File: config.mk
export PLATFORM = asap7
export DESIGN_NAME = lut_sweep_eval
export DESIGN_NICKNAME = d
export VERILOG_FILES = /design/src/rtl/lut_sweep_eval.sv
export SDC_FILE = /design/constraint.sdc
export NUM_CORES = 1
export LEC_CHECK = 0
export BUFFER_PORTS_ARGS = -buffer_cell BUFx4_ASAP7_75t_R
export CAP_MARGIN = 30
export CORE_MARGIN = 3
export CORE_UTILIZATION = 45
export CORNER = WC
export DETAILED_ROUTE_END_ITERATION = 8
export PLACE_DENSITY_LB_ADDON = 0.08
export SKIP_CTS_REPAIR_TIMING = 1
export SLEW_MARGIN = 20
export SYNTH_ARGS = -nofsm -noshare
export SYNTH_HDL_FRONTEND = slang
export SYNTH_SLANG_ARGS = --single-unit
File: constraint.sdc
# times in ps, capacitances in fF
create_clock -name i_clk -period 557 [get_ports i_clk]
set_clock_uncertainty 15 [all_clocks]
set_input_delay 27.85 -clock i_clk [delete_from_list [all_inputs] [get_ports i_clk]]
set_output_delay 27.85 -clock i_clk [all_outputs]
set_load 1 [all_outputs]
File: src/rtl/lut_sweep_eval.sv
// Sweeps an N-input truth table over x = 0..2^N-1, one registered (x, F) per enabled cycle, collecting results.
// Optional comparator against i_exp_tt is built when LUT_SWEEP_CHECK_EN is defined; otherwise mismatch outputs are 0.
module lut_sweep_eval #(
   parameter int N = 4,
   parameter logic [(2**N)-1:0] TT_INIT = 16'h9FF8
) (
   input  logic              i_clk,
   input  logic              i_rst_n,
   input  logic              i_start,
   input  logic              i_step_en,
   input  logic              i_tt_load,
   input  logic [(2**N)-1:0] i_tt_in,
   input  logic [(2**N)-1:0] i_exp_tt,
   output logic              o_busy,
   output logic              o_valid,
   output logic [N-1:0]      o_x_out,
   output logic              o_f_out,
   output logic              o_done,
   output logic [N:0]        o_ones_count,
   output logic [(2**N)-1:0] o_result_vec,
   output logic              o_mismatch,
   output logic [N-1:0]      o_first_bad
);
   localparam int W = 2**N;

   typedef enum logic [1:0] {S_IDLE, S_SWEEP, S_DONE} state_t;

   state_t         r_state;
   state_t         w_state_nxt;
   logic [W-1:0]   r_tt;
   logic [N-1:0]   r_idx;
   logic [N-1:0]   r_x;
   logic           r_f;
   logic           r_valid;
   logic [N:0]     r_ones;
   logic [W-1:0]   r_res;
   logic           w_f;
   logic           w_eval;
   logic           w_last;
   logic           w_accept;

   assign w_f      = r_tt[r_idx];
   assign w_eval   = (r_state == S_SWEEP) && i_step_en;
   assign w_last   = (r_idx == {N{1'b1}});
   assign w_accept = (r_state == S_IDLE) && i_start;

   always_ff @(posedge i_clk or negedge i_rst_n) begin
      if (!i_rst_n) begin
         r_state <= S_IDLE;
      end else begin
         r_state <= w_state_nxt;
      end
   end

   always_comb begin
      w_state_nxt = r_state;
      case (r_state)
         S_IDLE:  if (i_start) w_state_nxt = S_SWEEP;
         S_SWEEP: if (w_eval && w_last) w_state_nxt = S_DONE;
         S_DONE:  w_state_nxt = S_IDLE;
         default: w_state_nxt = S_IDLE;
      endcase
   end

   always_ff @(posedge i_clk or negedge i_rst_n) begin
      if (!i_rst_n) begin
         r_tt    <= TT_INIT;
         r_idx   <= '0;
         r_x     <= '0;
         r_f     <= 1'b0;
         r_valid <= 1'b0;
         r_ones  <= '0;
         r_res   <= '0;
      end else begin
         r_valid <= w_eval;
         // a load coinciding with start lands before the first evaluation edge
         if ((r_state == S_IDLE) && i_tt_load) begin
            r_tt <= i_tt_in;
         end
         if (w_accept) begin
            r_idx  <= '0;
            r_ones <= '0;
            r_res  <= '0;
         end
         if (w_eval) begin
            r_x        <= r_idx;
            r_f        <= w_f;
            r_res[r_idx] <= w_f;
            r_ones     <= r_ones + (N+1)'(w_f);
            r_idx      <= r_idx + N'(1);
         end
      end
   end

`ifdef LUT_SWEEP_CHECK_EN
   logic         r_mis;
   logic [N-1:0] r_bad;

   always_ff @(posedge i_clk or negedge i_rst_n) begin
      if (!i_rst_n) begin
         r_mis <= 1'b0;
         r_bad <= '0;
      end else if (w_accept) begin
         r_mis <= 1'b0;
         r_bad <= '0;
      end else if (w_eval && !r_mis && (w_f != i_exp_tt[r_idx])) begin
         r_mis <= 1'b1;
         r_bad <= r_idx;
      end
   end

   assign o_mismatch  = r_mis;
   assign o_first_bad = r_bad;
`else
   logic w_unused_exp;
   assign w_unused_exp = ^i_exp_tt;
   assign o_mismatch   = 1'b0;
   assign o_first_bad  = '0;
`endif

   assign o_busy       = (r_state == S_SWEEP);
   assign o_done       = (r_state == S_DONE);
   assign o_valid      = r_valid;
   assign o_x_out      = r_x;
   assign o_f_out      = r_f;
   assign o_ones_count = r_ones;
   assign o_result_vec = r_res;
endmodule

==> results of run 1 <==
cell usage in the layout (no fill, tap or decap), drive strengths merged:
master	Yosys	final
AO32	9	9
BUF	20	102
DFFASRHQN	49	49
AOI221	1	1
TIEHI	1	49
OA21	12	12
INV	43	43
AND2	19	19
NAND2	19	19
AO222	1	1
AO31	1	1
OA221	2	2
TIELO	1	5
NAND3	1	1
OR5	2	2
AND4	4	4
AO21	34	34
AOI21	8	8
OAI21	3	3
AOI22	2	2
NOR2	26	26
OA211	4	4
OR3	8	8
AND3	7	7
OR2	6	6
OR4	3	3
NOR3	2	2
final cells by class:
class / count / area (µm²)
tie: 54 / 2.36
multi-input combinational: 174 / 17.5
tap: 66 / 1.92
timing repair buffer: 94 / 8.35
sequential: 49 / 18.6
clock buffer: 8 / 0.919
inverter: 43 / 1.94
fill: 495 / 31.7
path summary, 6_finish.rpt:
| check | start | end | slack [ps] |
|---|---|---|---|
| setup / recovery | r_idx[1] | o_result_vec[4] | 58 |
| hold / removal | i_tt_in[1] | r_tt[1] | 9 |
| setup reg to reg | r_idx[1] | o_result_vec[4] | 58 |
| hold reg to reg | o_x_out[3] | o_x_out[3] | 67 |
| max in group asynchronous | i_rst_n | r_tt[6] | 422 |
| min in group asynchronous | i_rst_n | o_ones_count[4] | 17 |
flip-flops by register name, indices dropped and copies added (netlist names):
signal        cells
r_idx             4
o_x_out           4
r_tt             16
o_ones_count      5
o_f_out           1
o_valid           1
o_result_vec     16
r_state           2
per-layer routing:
metal,global-route usage (%),wire [µm],share of wire [%],up-vias
M6,0,0,0,0
M2,8.86,317,36,1592
M7,0,0,0,-
M1,-,-,-,1159
M4,2.42,107,12,33
M5,1.12,26,3.0,0
M3,8.31,419,48,143
metrics by stage:
stage	power (mW)	instances
2_1_floorplan	0.346	340
3_3_place_gp	0.401	443
3_5_place_dp	0.403	443
4_1_cts	0.450	451
5_1_grt	0.470	488
6_report	0.449	488
power by group through the flow:
stage / Sequential, mW / Clock, mW / Combinational (mW)
floorplan: 0.150 / 0 / 0.196
global placement: 0.160 / 0 / 0.241
detailed placement: 0.160 / 0 / 0.243
CTS: 0.158 / 0.0483 / 0.244
global route: 0.160 / 0.0507 / 0.259
finish: 0.157 / 0.0476 / 0.244
cells by family (layout without fill, tap and decap cells):
kind of cell,count (synthesis),after routing,synth area share (%)
other,2,54,0.219
AOI/OAI and AO/OA,77,77,21.1
DFF,49,49,46.6
and+or+nand+nor,97,97,22.8
buffers and inverters,63,145,9.32
worst max-delay path: stages (launching register included):
cell and delay [ps]:
DFFASRHQNx1 174, INVx3 57, OR4x1 85, NOR2x1 56
AO32x1 47, OA21x2 34
==> results.py, run 1 <==
metrics = {
    "status": {
        "run_status": "finished, final reports clean",
    },
    "placed_design": {
        "place_hpwl_um": 654,
        "dpl_worst_slack_ps": 69.9,
        "placed_area_um2": 47.9,
        "gp_congestion": 0.546,
        "io_buffer_count": 49,
    },
    "timing": {
        "rsz0062_at_grt": "false",
        "layout_setup_ws_ps": 58.1,
        "slew_violations": 0,
        "hold_viol": 0,
        "setup_tns_ps": 0,
        "setup_violations": 0,
        "fmax_mhz": 2000,
        "slew_headroom_pct": 32.2,
        "min_period_ps": 499,
        "tightestPinTransition_ps": 217,
        "hold-worst-slack_ps": 9.21,
        "fin_crit_sh_pct": 89.6,
    },
    "logic_synthesis": {
        "ys_seq_area_share_pct": 46.6,
        "synth_most_common_cell": "DFFASRHQNx1",
        "yosysTopAreaCell": "DFFASRHQNx1",
        "async_reset_ff_share_pct": 100,
        "synth_top_cell_area_share_pct": 46.6,
        "syn_area_um2": 39.9,
        "yosysUniqueCellTypes": 36,
        "synth_flop_cell": "DFFASRHQNx1",
        "ys_warn_count": 1,
        "avgSynthCellArea_um2": 0.139,
        "synth_area_leaders": "DFFASRHQNx1 (47%), AO21x1 (7.0%), NOR2x1 (5.5%)",
        "syn_inst": 288,
        "ys_ff_latch": 49,
        "yosys-top-cells-count": "DFFASRHQNx1 (49), INVx1 (40), AO21x1 (32)",
    },
    "min_path": {
        "hp-class": "in -> reg",
        "hold_depth": 4,
    },
    "routing": {
        "routedWlPerCell_um": 1.78,
        "finalWirelength_um": 871,
        "vias": 2927,
        "ant_nets": 0,
        "viasPerCell": 6.00,
        "firstDrtPassIters": 4,
        "drt_iter0_markers": 79,
        "drc_errors": 0,
    },
    "critical_path": {
        "cp.arrival_ps": 543,
        "cp.required_ps": 601,
        "cp_max_fo": 14,
        "critical_path_class": "reg -> reg",
        "worstSetupEndpointType": "flop",
        "reg2regPathDepth": 5,
        "startpoint_type": "flop",
    },
    "cells_and_area": {
        "fin_nets": 458,
        "drive_gt1_share_pct": 37.0,
        "finish.utilization_pct": 62.0,
        "antennaDiodeCount": 0,
        "area_growth_pct": 29.3,
        "fin_area_um2": 51.6,
    },
    "floorplan": {
        "io_pins": 71,
        "dieWidth_um": 15.4,
        "num_rows": 33,
        "die_area_um2": 238,
        "core_area_um2": 83.2,
        "die_h_um": 15.4,
        "start_util_pct": 47.9,
    },
    "power_and_ir_drop": {
        "vdd_drop_max_mv": 2.62,
        "intPower_mw": 0.274,
        "comb_power_share_pct": 54.3,
        "p_per_area_nw_per_um2": 8700,
        "switchingPower_mw": 0.175,
        "seq_power_share_pct": 35.1,
        "sw_frac_of_total_pct": 38.9,
        "p_clk_share_pct": 10.6,
        "p_leak_nw": 521,
    },
    "clock_network": {
        "root_buffer": "BUFx2",
        "clk_latency_ps": 84,
        "clock_path_buffers": 2,
        "cts_max_level": 2,
        "cts_buffers": 5,
        "clk_pin_slew_worst_paths_ps": 67,
        "cts_tree": "built",
        "cts_sinks": 49,
    },
    "grt": {
        "grt_max_degree": 50,
        "grt_pass1_vias": 2590,
        "grt_pass1_wl_mm": 1.33,
        "grt_overflow": 0,
        "track_usage_pct": 4.25,
    },
    "job": {
        "cap_violations": 0,
    },
}
Power figures use the tool's default switching activity.
==> inputs of run 2 (changes only) <==
Clock period 557 ps to 430 ps, I/O delays scaled along.
==> run 2 against run 1 <==
Against the previous run: the flow now finishes with violations (negative setup slack); total power up 38%; largest power group unchanged; global-route usage rose by 0.092 points; first-iteration DRC count is 33% higher; largest cell class unchanged; combinational power is 52% higher; via count up 5.1%.
==> results.py, run 2 (synthesis results as in run 1) <==
metrics = {
    "timing": {
        "slew_violations": 0,
        "hold_viol": 0,
        "hold-worst-slack_ps": 6.59,
        "min_period_ps": 435,
        "tightestPinTransition_ps": 150,
        "fmax_mhz": 2300,
        "layout_setup_ws_ps": -4.93,
        "fin_crit_sh_pct": 101,
        "rsz0062_at_grt": "true",
        "setup_violations": 3,
        "slew_headroom_pct": 53.1,
    },
    "critical_path": {
        "reg2regPathDepth": 6,
        "rrSetupSlack_ps": -5,
        "path_buf_inv": 2,
        "worstSetupEndpointType": "flop",
        "slowest_stage": "DFFASRHQNx1",
        "worstSetupStartpoint": "r_state[1]",
        "cp.arrival_ps": 504,
        "crit_chain": "INVx2, OR3x1, BUFx2, OR5x1, OA221x2, AO21x1",
        "cp.required_ps": 499,
        "cpLargestDelayFamily": "simple AND/OR/NAND/NOR gates",
        "cp_slowest_stage_delay_ps": 107,
        "cp-endpoint": "o_ones_count[4]",
        "r2r-end": "o_ones_count[4]",
        "startpoint_type": "flop",
        "reg2reg_from": "r_state[1]",
        "cp_max_fo": 7,
        "worst-path-stages": 6,
        "critical_path_class": "reg -> reg",
    },
    "clock_network": {
        "cts_tree": "built",
        "cts_buffers": 5,
        "clock_path_buffers": 2,
        "cts_sinks": 49,
        "clk_pin_slew_worst_paths_ps": 67,
        "cts_max_level": 2,
        "clk_latency_ps": 85,
        "root_buffer": "BUFx2",
    },
    "routing": {
        "wl_m2_um": 323,
        "top_layer": "M5",
        "drt_iter0_markers": 105,
        "finalWirelength_um": 925,
        "wl_m4_um": 107,
        "vias": 3077,
        "drc_errors": 0,
        "firstDrtPassIters": 4,
        "viasPerCell": 5.91,
        "ant_nets": 0,
        "wl_m3_um": 453,
        "routedWlPerCell_um": 1.78,
    },
    "floorplan": {
        "num_rows": 33,
        "dieWidth_um": 15.4,
        "start_util_pct": 47.9,
        "die_area_um2": 238,
        "core_area_um2": 83.2,
        "die_h_um": 15.4,
        "io_pins": 71,
    },
    "grt": {
        "grt_overflow": 0,
        "track_usage_pct": 4.35,
        "grt_max_degree": 50,
        "grt_pass1_vias": 2560,
        "grt_pass1_wl_mm": 1.35,
    },
    "power_and_ir_drop": {
        "p_leak_nw": 567,
        "power.total_mw": 0.618,
        "p_per_area_nw_per_um2": 11400,
        "vdd_drop_max_mv": 3.30,
    },
    "cells_and_area": {
        "finish.utilization_pct": 65.1,
        "final_common_cell": "BUFx2",
        "antennaDiodeCount": 0,
        "fin_nets": 491,
        "layout_common_cells": "BUFx2 (75), BUFx4 (49), DFFASRHQNx1 (49), TIEHIx1 (49), INVx1 (40)",
        "drive_gt1_share_pct": 42.2,
        "area_growth_pct": 35.8,
    },
    "job": {
        "cap_violations": 0,
    },
    "status": {
        "violations": "negative setup slack",
        "run_status": "finished with violations",
    },
    "placed_design": {
        "place_hpwl_um": 664,
        "gp_congestion": 0.555,
        "io_buffer_count": 49,
    },
    "min_path": {
        "hp-class": "in -> async",
    },
}
## run 2: layout make-up
class,instances,area [µm²]
clock inverters,1,0.0729
fillers,494,29.1
flip-flops and latches,49,18.6
clock buffers,7,0.612
inverters,43,1.95
repair buffers,127,11.0
multi-input cells,174,17.6
well taps,66,1.92
tie cells,54,2.36
## run 2: worst min path at each step
stage           startpoint  endpoint  slack (ps)  depth (start not counted)
2_1_floorplan      i_rst_n  r_tt[10]         -36                          0
3_3_place_gp    i_tt_in[9]   r_tt[9]          55                          2
3_5_place_dp   i_tt_in[11]  r_tt[11]          55                          2
4_1_cts         i_tt_in[5]   r_tt[5]         -54                          2
5_1_grt            i_rst_n   r_tt[9]           6                          5
6_report           i_rst_n  r_tt[12]           7                          5
## run 2: tightest hold or removal path, stage by stage
cell and delay (ps):
BUFx2 19, BUFx2 23, BUFx2 23, BUFx4 32, BUFx2 39
## run 2: report_power, final
part | internal [mW] | switching [mW]
combinational | 0.194 | 0.176
sequential | 0.164 | 0.0307
clock | 0.0181 | 0.0333
## run 2: metal layers
metal | up-vias | GRT usage (%)
M1 | 1225 | -
M2 | 1647 | 9.00
M3 | 161 | 8.49
M4 | 44 | 2.41
M5 | 0 | 1.26
M6 | 0 | 0
M7 | - | 0
## run 2: through the flow
| stage | cell area (µm²) | cells | setup slack, ps | setup TNS, ps |
|---|---|---|---|---|
| final | 54.2 | 521 | -4.93 | -8.02 |
| after global routing | 54.2 | 521 | -15.5 | -54.3 |
| after CTS | 49.7 | 464 | -5.02 | -16.1 |
| after detailed placement | 49.0 | 456 | 7.12 | 0 |
| after global placement | 49.0 | 456 | 9.22 | 0 |
| after floorplan | 42.2 | 340 | 0.0847 | 0 |
